### src/rtl/time_pkg.sv
// Shared constants for the front-panel time-setting controller: digit wrap
// limits, one-hot cursor codes, edit-mode state encoding.
package time_pkg;

  localparam logic [3:0] SEC0_MAX      = 4'd9;
  localparam logic [3:0] SEC1_MAX      = 4'd5;
  localparam logic [3:0] MIN0_MAX      = 4'd9;
  localparam logic [3:0] MIN1_MAX      = 4'd5;
  localparam logic [3:0] HRS0_MAX      = 4'd9;
  localparam logic [3:0] HRS0_MAX_AT_2 = 4'd3;
  localparam logic [3:0] HRS1_MAX      = 4'd2;

  localparam logic [5:0] CUR_SEC0 = 6'b000001;
  localparam logic [5:0] CUR_SEC1 = 6'b000010;
  localparam logic [5:0] CUR_MIN0 = 6'b000100;
  localparam logic [5:0] CUR_MIN1 = 6'b001000;
  localparam logic [5:0] CUR_HRS0 = 6'b010000;
  localparam logic [5:0] CUR_HRS1 = 6'b100000;

  localparam int unsigned NUM_DIGITS = 6;

  typedef enum logic {
    IDLE = 1'b0,
    EDIT = 1'b1
  } state_t;

  // Wrap limit of digit idx (0 = sec0 .. 5 = hrs1); hrs0 tightens to 3 in the 20s.
  function automatic logic [3:0] digit_max(input int unsigned idx, input logic [3:0] hrs1);
    logic [3:0] lim;
    case (idx)
      0:       lim = SEC0_MAX;
      1:       lim = SEC1_MAX;
      2:       lim = MIN0_MAX;
      3:       lim = MIN1_MAX;
      4:       lim = (hrs1 == HRS1_MAX) ? HRS0_MAX_AT_2 : HRS0_MAX;
      default: lim = HRS1_MAX;
    endcase
    return lim;
  endfunction

endpackage

### src/rtl/time_edit_btn_cond.sv
// Button conditioner: 2-flop synchronizer, optional debounce, rising-edge press pulse.
// Debounce is compiled in with TIME_EDIT_DEBOUNCE_EN.
module btn_cond #(
  parameter int unsigned DB_CYCLES = 20000
) (
  input  logic clk,
  input  logic rst,
  input  logic raw,
  output logic press
);

  logic s1, s2, acc, prev;

  // Whole pipeline resets to "pressed" so a button held across reset must be
  // released and pressed again before it yields an event.
  always_ff @(posedge clk or posedge rst) begin
    if (rst) begin
      s1 <= 1'b1;
      s2 <= 1'b1;
    end else begin
      s1 <= raw;
      s2 <= s1;
    end
  end

`ifdef TIME_EDIT_DEBOUNCE_EN
  localparam int unsigned CW = $clog2(DB_CYCLES + 1);
  localparam logic [CW-1:0] CNT_MAX = CW'(DB_CYCLES);

  logic [CW-1:0] cnt;

  always_ff @(posedge clk or posedge rst) begin
    if (rst) begin
      cnt <= '0;
      acc <= 1'b1;
    end else if (s2 != acc) begin
      if (cnt == CNT_MAX) begin
        acc <= s2;
        cnt <= '0;
      end else begin
        cnt <= cnt + 1'b1;
      end
    end else begin
      cnt <= '0;
    end
  end
`else
  always_ff @(posedge clk or posedge rst) begin
    if (rst) acc <= 1'b1;
    else     acc <= s2;
  end

  // DB_CYCLES has no effect without debounce; referenced here only so the
  // parameter map stays identical between builds.
  if (DB_CYCLES == 0) begin : g_db_unused
  end
`endif

  always_ff @(posedge clk or posedge rst) begin
    if (rst) prev <= 1'b1;
    else     prev <= acc;
  end

  assign press = acc & ~prev;

endmodule

### src/rtl/time_edit.sv
// Front-panel time-setting controller: edit mode, cursor movement, per-digit
// up/down with 24 h legal wrap. Optional debounce via TIME_EDIT_DEBOUNCE_EN.
module time_edit
  import time_pkg::*;
#(
  parameter int unsigned DB_CYCLES = 20000
) (
  input  logic       clk,
  input  logic       rst,
  input  logic       btn_mode,
  input  logic       btn_left,
  input  logic       btn_right,
  input  logic       btn_up,
  input  logic       btn_down,
  output logic       edit,
  output logic [5:0] cursor,
  output logic       commit,
  output logic [3:0] n_sec0,
  output logic [3:0] n_sec1,
  output logic [3:0] n_min0,
  output logic [3:0] n_min1,
  output logic [3:0] n_hrs0,
  output logic [3:0] n_hrs1
);

  logic p_mode, p_left, p_right, p_up, p_down;

  btn_cond #(.DB_CYCLES(DB_CYCLES)) u_mode  (.clk(clk), .rst(rst), .raw(btn_mode),  .press(p_mode));
  btn_cond #(.DB_CYCLES(DB_CYCLES)) u_left  (.clk(clk), .rst(rst), .raw(btn_left),  .press(p_left));
  btn_cond #(.DB_CYCLES(DB_CYCLES)) u_right (.clk(clk), .rst(rst), .raw(btn_right), .press(p_right));
  btn_cond #(.DB_CYCLES(DB_CYCLES)) u_up    (.clk(clk), .rst(rst), .raw(btn_up),    .press(p_up));
  btn_cond #(.DB_CYCLES(DB_CYCLES)) u_down  (.clk(clk), .rst(rst), .raw(btn_down),  .press(p_down));

  state_t     state, state_n;
  logic [5:0] cursor_n;
  logic       commit_n;
  logic [3:0] dig   [NUM_DIGITS];
  logic [3:0] dig_n [NUM_DIGITS];
  logic [3:0] lim;

  always_ff @(posedge clk or posedge rst) begin
    if (rst) begin
      state  <= IDLE;
      cursor <= '0;
      commit <= 1'b0;
      dig    <= '{default: '0};
    end else begin
      state  <= state_n;
      cursor <= cursor_n;
      commit <= commit_n;
      dig    <= dig_n;
    end
  end

  always_comb begin
    state_n  = state;
    cursor_n = cursor;
    commit_n = 1'b0;
    dig_n    = dig;
    lim      = '0;
    case (state)
      IDLE: begin
        if (p_mode) begin
          state_n  = EDIT;
          cursor_n = CUR_SEC0;
        end
      end
      EDIT: begin
        if (p_mode) begin
          state_n  = IDLE;
          cursor_n = '0;
          commit_n = 1'b1;
        end else if (p_left) begin
          cursor_n = {cursor[4:0], cursor[5]};
        end else if (p_right) begin
          cursor_n = {cursor[0], cursor[5:1]};
        end else if (p_up || p_down) begin
          for (int unsigned i = 0; i < NUM_DIGITS; i++) begin
            if (cursor[i]) begin
              lim = digit_max(i, dig[5]);
              if (p_up) dig_n[i] = (dig[i] >= lim) ? 4'd0 : dig[i] + 4'd1;
              else      dig_n[i] = (dig[i] == 4'd0) ? lim : dig[i] - 4'd1;
            end
          end
          // Entering the 20s from either direction pulls hrs0 down in the same cycle.
          if (dig_n[5] == HRS1_MAX && dig_n[4] > HRS0_MAX_AT_2)
            dig_n[4] = HRS0_MAX_AT_2;
        end
      end
      default: state_n = IDLE;
    endcase
  end

  assign edit   = (state == EDIT);
  assign n_sec0 = dig[0];
  assign n_sec1 = dig[1];
  assign n_min0 = dig[2];
  assign n_min1 = dig[3];
  assign n_hrs0 = dig[4];
  assign n_hrs1 = dig[5];

endmodule

### config.mk
export PLATFORM = ihp-sg13g2
export DESIGN_NAME = time_edit
export DESIGN_NICKNAME = d
export VERILOG_FILES = /design/src/rtl/time_pkg.sv /design/src/rtl/time_edit_btn_cond.sv /design/src/rtl/time_edit.sv
export SDC_FILE = /design/constraint.sdc
export NUM_CORES = 1
export LEC_CHECK = 0
export ABC_AREA = 1
export BUFFER_PORTS_ARGS = -buffer_cell sg13g2_buf_1
export CELL_PAD_IN_SITES_DETAIL_PLACEMENT = 1
export CELL_PAD_IN_SITES_GLOBAL_PLACEMENT = 2
export CORE_MARGIN = 24
export CORE_UTILIZATION = 30
export DETAILED_ROUTE_END_ITERATION = 8
export HOLD_SLACK_MARGIN = 0.15
export PLACE_DENSITY = 0.67
export SETUP_SLACK_MARGIN = 0.3
export SLEW_MARGIN = 25
export SYNTH_ARGS = -nofsm -noshare
export SYNTH_HDL_FRONTEND = slang
export SYNTH_SLANG_ARGS = --single-unit
### constraint.sdc
create_clock -name clk -period 1.3 [get_ports clk]
set_clock_uncertainty 0.05 [all_clocks]
set_input_delay 0.065 -clock clk [delete_from_list [all_inputs] [get_ports clk]]
set_output_delay 0.065 -clock clk [all_outputs]
set_load 0.005 [all_outputs]
### Word-level counts from Yosys, hierarchy flattened

Index checks and enable logic that the tools add are counted.

* flip-flop bits (word level): 52
* output and inout port bits: 32
* logic and storage cells: 121

* add/subtract/negate cells: 12
* magnitude comparators: 7
* eq/ne operators: 4
* mux-type cells: 41
* bitwise gates (word level): 14
* reduce and logical (&&, ||, !) cells: 14

Operators with widths (count)
* $mux W4: 32
* $add A4 B1 Y4 const B: 6
* $logic_not A4 Y1: 6
* $mux W6: 4
* $reduce_and A6 Y1: 4
* $sub A4 B1 Y4 const B: 6
* $pmux W6 S2: 1
* $not A1 Y1: 9
* $eq A4 B2 Y1 const B: 2
* $ge A4 B3 Y1 const B: 2
* $ge A4 B4 Y1 const B: 2
* $and A1 B1 Y1: 5
* $reduce_and A5 Y1: 1
* $ge A4 B2 Y1 const B: 1
* $ge A4 B4 Y1: 1
* $gt A4 B2 Y1 const B: 1
* $ne A4 B4 Y1 const B: 1
* $mux W1: 3
* $ne A2 B2 Y1 const B: 1
* $pmux W1 S2: 1
* $reduce_and A2 Y1: 1
* $logic_and A1 B1 Y1: 1
* $logic_or A1 B1 Y1: 1

### Logic depth before layout (Yosys ltp)

Gate-level depths: netlist of run 1.

* word-level depth: 14
* mapped depth: 12
* mapped depth without buffers: 11

### Hierarchy

From an unflattened synthesis of run 1, not the netlist that was laid out.

* cells, all modules: 322
* area, all modules: 4731.7 sq um

By module, submodules not included
* time_edit: times used 1, cells each 282, area each 3606.7 sq um, sequential area each 1567.6 sq um
* btn_cond: times used 5, cells each 8, area each 225.0 sq um, sequential area each 196.0 sq um

### Worst setup path after synthesis of run 1

Ideal clock, no wire load.

* path kind: register to register
* from: register state (netlist: edit)
* to: register dig, in the netlist n_sec1[1]
* library setup time: 0.122 ns
* data arrival time: 0.925 ns
* data required time: 1.128 ns
* path slack: 0.203 ns
* cell stages (with the launch flop): 8
* period minus slack after synthesis: 1.097 ns
* cell sequence: dfrbpq_1 inv_1 nor2_2 nor2b_2 nand2_2 buf_8 nor2_2 mux2_1

* longest elaborated chain between the ends: 1

RTL lines
* start, declared: line time_edit.sv:34 `state_t state, state_n;`
* start signal, assigned: line time_edit.sv:48 `state <= state_n;`
* $reduce_and A6 Y1 (no line)
* end signal, assigned: line time_edit.sv:51 `dig <= dig_n;`
* end, declared: line time_edit.sv:37 `logic [3:0] dig [NUM_DIGITS];`

No other way between the ends.
A chain may end at the register's enable or synchronous reset.

### Worst setup path in the final report of run 1

* from: register u_up.acc
* to: register dig, in the netlist n_sec0[3]

* longest elaborated chain between the ends: 3
* elaborated cells between the ends (all ways): 4

RTL lines
* start, declared: line time_edit_btn_cond.sv:12 `logic s1, s2, acc, prev;`
* start signal, assigned: line time_edit_btn_cond.sv:49 `if (rst) acc <= 1'b1;`
* start signal, assigned: line time_edit_btn_cond.sv:50 `else acc <= s2;`
* $and A1 B1 Y1 (*): line time_edit_btn_cond.sv:64 `assign press = acc & ~prev;`
* $logic_or A1 B1 Y1: line time_edit.sv:77 `end else if (p_up || p_down) begin`
* $reduce_and A6 Y1 (no line)

Mark *: on every way between the ends. The rest lies on a longest branch, timed or not.

==> results of run 1 <==
-- critical path, cell delays in order (launching register included) --
cell,delay (ns)
dfrbpq_1,0.20
nor2_2,0.11
inv_4,0.06
o21ai_1,0.06
nand2_2,0.11
buf_1,0.10
nor2_2,0.12
buf_1,0.11
o21ai_1,0.05
a22oi_1,0.06
-- path summary, 6_finish.rpt --
path	slack [ns]	start	to
setup / recovery	0.15	u_up.acc	n_sec0[3]
setup reg to reg	0.15	u_up.acc	n_sec0[3]
hold / removal	0.15	u_down.s1	u_down.s2
hold reg to reg	0.15	u_down.s1	u_down.s2
max in group asynchronous	0.43	rst	u_down.s1
min in group asynchronous	0.40	rst	u_mode.s2
-- state kept, by name, indices dropped and copies added (netlist names), 4 cells and up --
| name | flops |
|---|---|
| n_sec1 | 4 |
| cursor | 6 |
| n_min1 | 4 |
| n_sec0 | 4 |
| n_min0 | 4 |
| n_hrs0 | 4 |
| n_hrs1 | 4 |
-- kinds of logic (layout without fill, tap and decap cells) --
group / after synthesis / in the layout
and+or+nand+nor: 137 / 137
AOI/OAI and AO/OA: 69 / 69
DFF: 52 / 52
buffers and inverters: 51 / 172
xor gates and xnor gates: 3 / 3
muxes: 1 / 1
-- area by class of cell --
cell class                 instances  share of cell area, %
timing repair buffer             111                   19.4
sequential                        52                   41.0
clock inverter                     4                  0.350
clock buffer                      12                   2.45
multi-input combinational        210                   32.1
inverter                          45                   4.75
-- power groups by stage --
stage	Combinational (W)	Clock [W]	Sequential (W)
2_1_floorplan	0.000872	0	0.00276
3_3_place_gp	0.00135	0	0.00277
3_5_place_dp	0.00137	0	0.00277
4_1_cts	0.00155	0.000688	0.00275
5_1_grt	0.00189	0.000755	0.00279
6_report	0.00166	0.000660	0.00275
-- metal layers --
layer | GRT usage (%) | wire [µm] | vias to the layer above
Metal4 | 0 | 72 | 2
Metal1 | - | - | 1293
Metal5 | 0 | 2 | -
Metal3 | 7.50 | 4420 | 21
Metal2 | 12.1 | 5770 | 1028
-- through the flow --
step / total power (W) / instance area, µm² / utilization, % / instances / setup WS [ns]
after floorplan: 0.00363 / 4760 / - / 313 / 0.212
after global placement: 0.00412 / 5180 / 34.2 / 372 / 0.0828
after detailed placement: 0.00414 / 5180 / 34.2 / 372 / 0.0578
after CTS: 0.00499 / 5950 / 39.3 / 425 / 0.157
after global routing: 0.00544 / 6230 / 41.1 / 434 / 0.0572
final: 0.00507 / 6230 / 41.1 / 434 / 0.155
-- cell usage in the layout, fill, tap and decap left out, drive strengths merged --
cell type and n:
nor2b 12, dlygate4sd3 10, or2 1, nand3b 4, inv 49, nand4 3, dfrbpq 52, a21o 7
buf 113, nand2b 3, a22oi 4, xnor2 3, nor3 8, o21ai 37, nor2 41, and2 3
nand3 12, a21oi 21, mux2 1, nand2 50
-- repair_timing --
| item | in CTS | in global routing |
|---|---|---|
| endpoints found under the hold margin | 15 | 0 |
| endpoints found under the setup margin | 27 | 30 |
| pin swaps | 6 | 11 |
| hold buffers | 10 | 0 |
| gates resized for setup | 42 | 37 |
| setup buffers | 27 | 9 |
==> flow_summary.json, run 1 <==
{
  "outcome": "complete, no violations",
  "report.final.setup_viol": 0,
  "diodes": 0,
  "gp_routability_congestion": 0.488,
  "ys.flop_type": "dfrbpq_1",
  "port-buffer-count": 38,
  "cts_sinks": 52,
  "syn2layout_area_growth_pct": 31.5,
  "yosysTopAreaCell": "dfrbpq_1",
  "rows": 32,
  "cts_buffer_depth": 2,
  "tapCellCount": 0,
  "hpwlAfterDp_um": 7430,
  "route.detailed.drc": 0,
  "n_fill_cell": 1077,
  "p_seq_share_pct": 54.2,
  "vdd_drop_max_mv": 9.22,
  "root_buffer": "buf_4",
  "relSlewSlack_pct": 90.0,
  "grt_pass1_wl_um": 16600,
  "synthesis.nets": 320,
  "viasPerCell": 5.40,
  "synthTopCellsByArea": "dfrbpq_1 (54%), nand2_1 (7.5%), o21ai_1 (7.1%)",
  "vias": 2344,
  "core_mm2": 0.0152,
  "cp_data_required_time_ns": 1.36,
  "swShare_pct": 28.9,
  "cts_tree": "done",
  "synth_most_common_cell": "dfrbpq_1",
  "postSynthRegisterBits": 52,
  "wl_per_cell_um": 23.7,
  "worst_pin_slew_ns": 0.250,
  "crit_fanout": 4,
  "hp-class": "reg -> reg",
  "power.switching_w": 0.00147,
  "power_frac_clock_pct": 13.0,
  "synth_compound_area_share_pct": 13.9,
  "setup_tns_ns": 0,
  "holdWs_ns": 0.149,
  "worst-setup-path-type": "reg -> reg",
  "nets": 436,
  "p_leak_nw": 557,
  "yosys_warnings": 1,
  "p_int_w": 0.00360,
  "period_share_pct": 88.1,
  "r2r_cells": 9,
  "io_pins": 39,
  "floorplan.initialDensity_pct": 31.2,
  "cts_max_level": 3,
  "drv_fanout": 0,
  "hold_viol_final": 0,
  "die_area_mm2": 0.0302,
  "combPwrFrac_pct": 32.8,
  "numCtsBuffers": 9,
  "synthTopCellsByCount": "dfrbpq_1 (52), nand2_1 (49), inv_1 (42), o21ai_1 (37), nor2_1 (34)",
  "max-cap-violations": 0,
  "postSynthCellCount": 313,
  "p_per_area_mw_per_mm2": 814,
  "synthesis.area_mm2": 0.00474,
  "min_path_cells": 0,
  "grt.overflow.total": 0,
  "synth_mux_area_share_pct": 0.383,
  "rsz0062_at_grt": "true",
  "drt_wl_total_um": 10300,
  "die_x_um": 174,
  "grt_pass1_vias": 2603,
  "ys_seq_area_share_pct": 53.8,
  "min_period_ns": 1.15,
  "grt_usage_pct": 4.76,
  "drtAntennaViolNets": 0,
  "clk_latency_ns": 0.24,
  "die_h_um": 174,
  "report.final.slew_viol_count": 0,
  "cp.arrival_ns": 1.21,
  "timing.fmax_mhz": 873,
  "ff_latch_area_mm2": 0.00255,
  "drt_iter0_drc": 89,
  "grt_max_degree": 9,
  "synth_cell_types": 27,
  "dr.pass1.iters": 4,
  "drive_gt1_share_pct": 21.0,
  "synth_comb_area_leader": "simple AND/OR/NAND/NOR gates",
  "synth-simple-area-share_pct": 24.3,
  "end_kind": "register",
  "cp-start-kind": "register",
  "clkTransAtPathRegs_ns": 0.05,
  "multi_input_area_mm2": 0.00200,
  "grt_antenna_before_repair": 0,
  "synth.top_cell.area_share_pct": 53.8,
  "synth_area_per_cell_um2": 15.1,
  "synthXorXnorAreaFrac_pct": 0.920
}
Note: power is estimated with default switching activity, not from simulation.
==> run 2: changes to the inputs <==
CORE_UTILIZATION = 33   (was 30)
PLACE_DENSITY = 0.73   (was 0.67)
==> run 2 against run 1 <==
Effect of this change:
- clock power grew 0.8%
- sequential share of layout area up 2.1 points
- cell count fell by 2.5%
- non-clock buffer count shrank 11
- fmax increased by 0.26%
- hold slack got worse by 0.0017 ns
- wire length decreased by 1.6%
- register-to-register slack barely moved
- die area decreased by 6.6%
- final area decreased by 4.7%
- total power fell by 2.4%
==> flow_summary.json, run 2 (same netlist as run 1, synthesis figures left out) <==
{
  "r2r_setup_slack_ns": 0.16,
  "root_buffer": "buf_4",
  "rsz0062_at_grt": "true",
  "grt_max_degree": 9,
  "grt_usage_pct": 4.85,
  "min_period_ns": 1.14,
  "die_x_um": 168,
  "cp.arrival_ns": 1.21,
  "report.final.slew_viol_count": 0,
  "ff_latch_area_mm2": 0.00256,
  "syn2layout_area_growth_pct": 25.2,
  "dr.pass1.iters": 4,
  "grt_antenna_before_repair": 0,
  "io_pins": 39,
  "cts_tree": "done",
  "grt_pass1_wl_um": 15600,
  "drv_fanout": 0,
  "dp.cells": 370,
  "report.final.setup_viol": 0,
  "critical_path_depth": 10,
  "hold_viol_final": 0,
  "layout_commonest_cell": "buf_1",
  "rows": 31,
  "floorplan.initialDensity_pct": 33.8,
  "fin_cells": 423,
  "p_per_area_mw_per_mm2": 834,
  "die_area_mm2": 0.0282,
  "drtAntennaViolNets": 0,
  "tapCellCount": 0,
  "drt_iter0_drc": 153,
  "crit_top_cell": "o21ai_1",
  "nets": 425,
  "die_h_um": 168,
  "gp_routability_congestion": 0.495,
  "grt.overflow.total": 0,
  "cp-start-kind": "register",
  "core_mm2": 0.0140,
  "cp_num_buf_inv": 4,
  "crit_path_start": "u_up.prev",
  "setup_tns_ns": 0,
  "hpwlAfterDp_um": 7340,
  "crit_fanout": 7,
  "crit_path_end": "n_min0[1]",
  "numCtsBuffers": 9,
  "regMostFlops": "cursor",
  "clk_latency_ns": 0.25,
  "path_cells": "inv_2 -> nor2_2 -> inv_4 -> o21ai_1 -> nand2_2 -> buf_8 -> nor2_2 -> buf_8 -> o21ai_1 -> o21ai_1",
  "cts_max_level": 3,
  "end_kind": "register",
  "wl_per_cell_um": 23.9,
  "vdd_drop_max_mv": 13.8,
  "r2r-start": "u_up.prev",
  "drive_gt1_share_pct": 20.3,
  "outcome": "complete, no violations",
  "final_cell_mix": "buf_1 (77), dfrbpq_1 (46), inv_1 (40)",
  "diodes": 0,
  "worst-setup-path-type": "reg -> reg",
  "r2r_cells": 10,
  "max-cap-violations": 0,
  "power_w": 0.00495,
  "route.detailed.drc": 0,
  "cp_data_required_time_ns": 1.36,
  "viasPerCell": 5.42,
  "cts_buffer_depth": 2,
  "grt_pass1_vias": 2397,
  "clkTransAtPathRegs_ns": 0.05,
  "n_fill_cell": 1008,
  "r2r_end": "n_min0[1]",
  "vias": 2292,
  "worst_pin_slew_ns": 0.259,
  "relSlewSlack_pct": 89.7,
  "hp-class": "reg -> reg",
  "port-buffer-count": 38,
  "crit_path_max_incr_delay_ns": 0.19,
  "cts_sinks": 52,
  "timing.fmax_mhz": 876,
  "cpMaxStageDelayCell": "dfrbpq_1",
  "period_share_pct": 87.9,
  "largest_reg_flops": 6,
  "worst_path_dominant_cell_family": "buffers and inverters",
  "drt_wl_total_um": 10100,
  "multi_input_area_mm2": 0.00200,
  "p_leak_nw": 494
}
==> run 2: what timing repair did <==
item / 4_1_cts / 5_1_grt
setup endpoints to repair: 29 / 30
pin swaps: 13 / 10
hold buffers: 7 / 0
hold endpoints to repair: 11 / 0
setup buffers: 22 / 8
resized for setup: 37 / 21
==> run 2: layout make-up <==
| class | instances | share of cell area, % |
|---|---|---|
| sequential | 52 | 43.1 |
| timing repair buffer | 100 | 15.6 |
| inverter | 45 | 4.53 |
| clock inverter | 4 | 0.367 |
| multi-input combinational | 210 | 33.8 |
| clock buffer | 12 | 2.57 |
==> run 2: metrics by stage <==
stage	setup slack [ns]	utilization (%)	instance area [µm²]	hold WS (ns)
after floorplan	0.212	-	4760	0.0658
after global placement	0.0997	36.8	5150	0.124
after detailed placement	0.0782	36.8	5150	0.124
after CTS	0.192	41.3	5780	0.150
after global routing	0.0888	42.4	5930	0.151
final	0.158	42.4	5930	0.147
==> run 2: how the worst min path moves through the flow <==
| stage | endpoint | from | depth (start not counted) | slack (ns) |
|---|---|---|---|---|
| 2_1_floorplan | u_down.s1 | btn_down | 1 | 0.07 |
| 3_3_place_gp | u_down.s1 | btn_down | 2 | 0.12 |
| 3_5_place_dp | u_down.s1 | btn_down | 2 | 0.12 |
| 4_1_cts | u_mode.s2 | u_mode.s1 | 0 | 0.15 |
| 5_1_grt | u_up.s2 | u_up.s1 | 0 | 0.15 |
| 6_report | u_up.s2 | u_up.s1 | 0 | 0.15 |
==> run 2: metal layers <==
metal	track usage, %	vias up	wire, µm
Metal1	-	1268	-
Metal2	13.3	1007	6080
Metal3	6.86	17	3940
Metal4	0	0	84
Metal5	0	-	0
==> run 2: where the power goes <==
group / total, W / switching, W / internal (W)
Clock: 0.000665 / 0.000374 / 0.000291
Combinational: 0.00152 / 0.000882 / 0.000641
Sequential: 0.00276 / 0.000189 / 0.00257
Total: 0.00495 / 0.00144 / 0.00350
==> run 3: changes to the inputs <==
PLACE_DENSITY = 0.74   (was 0.73)
SYNTH_HIERARCHICAL = 1   (was not set)
==> run 3 against run 2 <==
Effect of this change:
- cell count is 6.6% higher
- total power is 2.2% higher
- final area is 2.8% higher
- fmax is 1.2% higher
- flip-flop and latch count stayed put
- critical path depth stayed put
- first-iteration DRC count is 34% lower
- non-clock buffer count is 20 higher
- synthesized area hardly changed
- critical endpoint is now n_hrs0[3]
==> flow_summary.json, run 3 <==
{
  "outcome": "complete, no violations",
  "die_h_um": 168,
  "holdPathEnd": "u_up/acc",
  "grt_pass1_vias": 2439,
  "synthesis.nets": 329,
  "r2r_end": "n_hrs0[3]",
  "report.final.slew_viol_count": 0,
  "yosysTopAreaCell": "dfrbpq_1",
  "postSynthRegisterBits": 52,
  "drv_fanout": 0,
  "p_leak_nw": 476,
  "setup_tns_ns": 0,
  "cts_tree": "done",
  "clkTransAtPathRegs_ns": 0.05,
  "cp.arrival_ns": 1.18,
  "postSynthCellCount": 322,
  "cp-start-kind": "register",
  "route.detailed.drc": 0,
  "cts_sinks": 52,
  "tapCellCount": 0,
  "final_cell_mix": "buf_1 (91), inv_1 (52), dfrbpq_1 (43)",
  "cts_buffer_depth": 2,
  "drt_wl_total_um": 10000,
  "synth.top_cell.area_share_pct": 53.8,
  "routed-wl-metal4_um": 107,
  "ys_seq_area_share_pct": 53.8,
  "synth_area_per_cell_um2": 14.7,
  "timing.fmax_mhz": 886,
  "crit_fanout": 7,
  "vdd_drop_max_mv": 10.8,
  "die_area_mm2": 0.0281,
  "diodes": 0,
  "max-cap-violations": 0,
  "drive_gt1_share_pct": 21.3,
  "drtAntennaViolNets": 0,
  "grt_pass1_wl_um": 15400,
  "metal2_length_um": 5820,
  "grt_antenna_before_repair": 0,
  "vias": 2404,
  "p_per_area_mw_per_mm2": 829,
  "nets": 454,
  "grt_max_degree": 9,
  "grt.overflow.total": 0,
  "gp_routability_congestion": 0.488,
  "synthesis.area_mm2": 0.00473,
  "combPwrFrac_pct": 32.1,
  "worst_pin_slew_ns": 0.206,
  "grt_usage_pct": 4.69,
  "root_buffer": "buf_4",
  "cts_max_level": 3,
  "yosys_warnings": 8,
  "numCtsBuffers": 9,
  "rsz0062_at_grt": "true",
  "hpwlAfterDp_um": 7070,
  "synth_cell_types": 24,
  "r2r-start": "u_up/prev",
  "min_path_cells": 0,
  "report.final.setup_viol": 0,
  "n_fill_cell": 1044,
  "setup_slack_ns": 0.171,
  "io_pins": 39,
  "end_kind": "register",
  "swShare_pct": 29.5,
  "floorplan.initialDensity_pct": 33.8,
  "regMostFlops": "cursor",
  "rows": 31,
  "r2r_setup_slack_ns": 0.17,
  "power_frac_clock_pct": 12.7,
  "dr_wl_metal3_um": 4110,
  "wl_per_cell_um": 22.3,
  "hp-start": "u_up/s2",
  "largest_reg_flops": 6,
  "p_int_w": 0.00357,
  "hold_viol_final": 0,
  "drt_iter0_drc": 101,
  "synthTopCellsByArea": "dfrbpq_1 (54%), nand2_1 (7.2%), o21ai_1 (6.5%)",
  "dr.pass1.iters": 4,
  "synth_most_common_cell": "inv_1",
  "cp_data_required_time_ns": 1.35,
  "ys.flop_type": "dfrbpq_1",
  "clk_latency_ns": 0.23,
  "min_period_ns": 1.13,
  "dp_slack_ns": 0.106,
  "p_seq_share_pct": 55.1,
  "power.switching_w": 0.00149,
  "synthTopCellsByCount": "inv_1 (54), dfrbpq_1 (52), nand2_1 (47), o21ai_1 (34), a21oi_1 (30)",
  "core_mm2": 0.0140,
  "worst-setup-path-type": "reg -> reg",
  "fin_cells": 451,
  "viasPerCell": 5.33,
  "port-buffer-count": 38,
  "dp.cells": 369,
  "period_share_pct": 86.8,
  "r2r_cells": 10,
  "hp-class": "reg -> reg",
  "die_x_um": 168,
  "syn2layout_area_growth_pct": 28.9,
  "layout_commonest_cell": "buf_1",
  "relSlewSlack_pct": 91.8
}
[run 3: cell types whose count changed after synthesis, sizes merged, moves of 2 or more]
cell and change:
nand3b -2, nor2 -3, nand2b +4, a21oi +10, nor2b -7, a21o -6, a22oi +4, nor3 -3
o21ai -3, inv +16
[run 3: logic make-up (layout without fill, tap and decap cells)]
logic type / count (synthesis) / after routing / share of synthesized area [%]
AOI/OAI and AO/OA: 74 / 74 / 14.7
DFF: 52 / 52 / 53.8
and+or+nand+nor: 125 / 125 / 21.9
buffers and inverters: 67 / 196 / 8.40
xor gates and xnor gates: 4 / 4 / 1.23
[run 3: how the worst max path moves through the flow]
stage	from	endpoint	slack, ns	depth (start not counted)
finish	u_up/prev	n_hrs0[3]	0.17	10
global route	n_hrs0[0]	n_hrs0[0]	0.1	11
CTS	n_hrs0[2]	n_hrs0[0]	0.16	10
detailed placement	u_up/prev	n_sec0[2]	0.11	8
global placement	u_up/prev	n_min0[3]	0.10	8
floorplan	edit	n_min0[3]	0.28	8
[run 3: final cells by class]
type	instances	area [µm²]	share of cell area, %
clock buffer	11	145	2.38
timing repair buffer	120	1090	17.8
clock inverter	4	21.8	0.357
multi-input combinational	203	1910	31.4
inverter	61	370	6.07
sequential	52	2560	42.0
[run 3: through the flow]
step | power (W) | hold slack [ns] | utilization, % | cell area (µm²)
finish | 0.00506 | 0.148 | 43.6 | 6100
detailed placement | 0.00410 | 0.127 | 36.3 | 5090
CTS | 0.00487 | 0.150 | 40.3 | 5640
global route | 0.00540 | 0.154 | 43.6 | 6100
floorplan | 0.00364 | 0.0658 | - | 4750
global placement | 0.00408 | 0.122 | 36.3 | 5090
[run 3: critical path, cell delays in order, from the launching register on]
cell and delay, ns:
dfrbpq_1 0.18, inv_2 0.03, nor2_2 0.06, buf_8 0.10, buf_1 0.08, a21oi_1 0.06, a22oi_1 0.14, nor3_2 0.07
nor2_1 0.09, nand2b_1 0.08, o21ai_1 0.05
[run 3: layer usage]
metal | share of wire, % | GRT usage (%) | vias to the layer above
Metal5 | 0 | 0 | -
Metal1 | - | - | 1322
Metal3 | 41 | 7.19 | 21
Metal4 | 1.1 | 0 | 0
Metal2 | 58 | 12.1 | 1061
[run 3: power by group through the flow]
stage	clock network [W]	registers [W]	logic, W
floorplan	0	0.00278	0.000859
global placement	0	0.00282	0.00126
detailed placement	0	0.00283	0.00127
CTS	0.000682	0.00280	0.00139
global route	0.000743	0.00282	0.00184
finish	0.000645	0.00279	0.00162
[run 3: repair_timing]
action / CTS / global route
resized for setup: 25 / 42
cloned: 0 / 0
pin swaps: 11 / 19
hold buffers: 7 / 0
setup buffers: 24 / 36
setup endpoints to repair: 27 / 30
hold endpoints to repair: 26 / 0
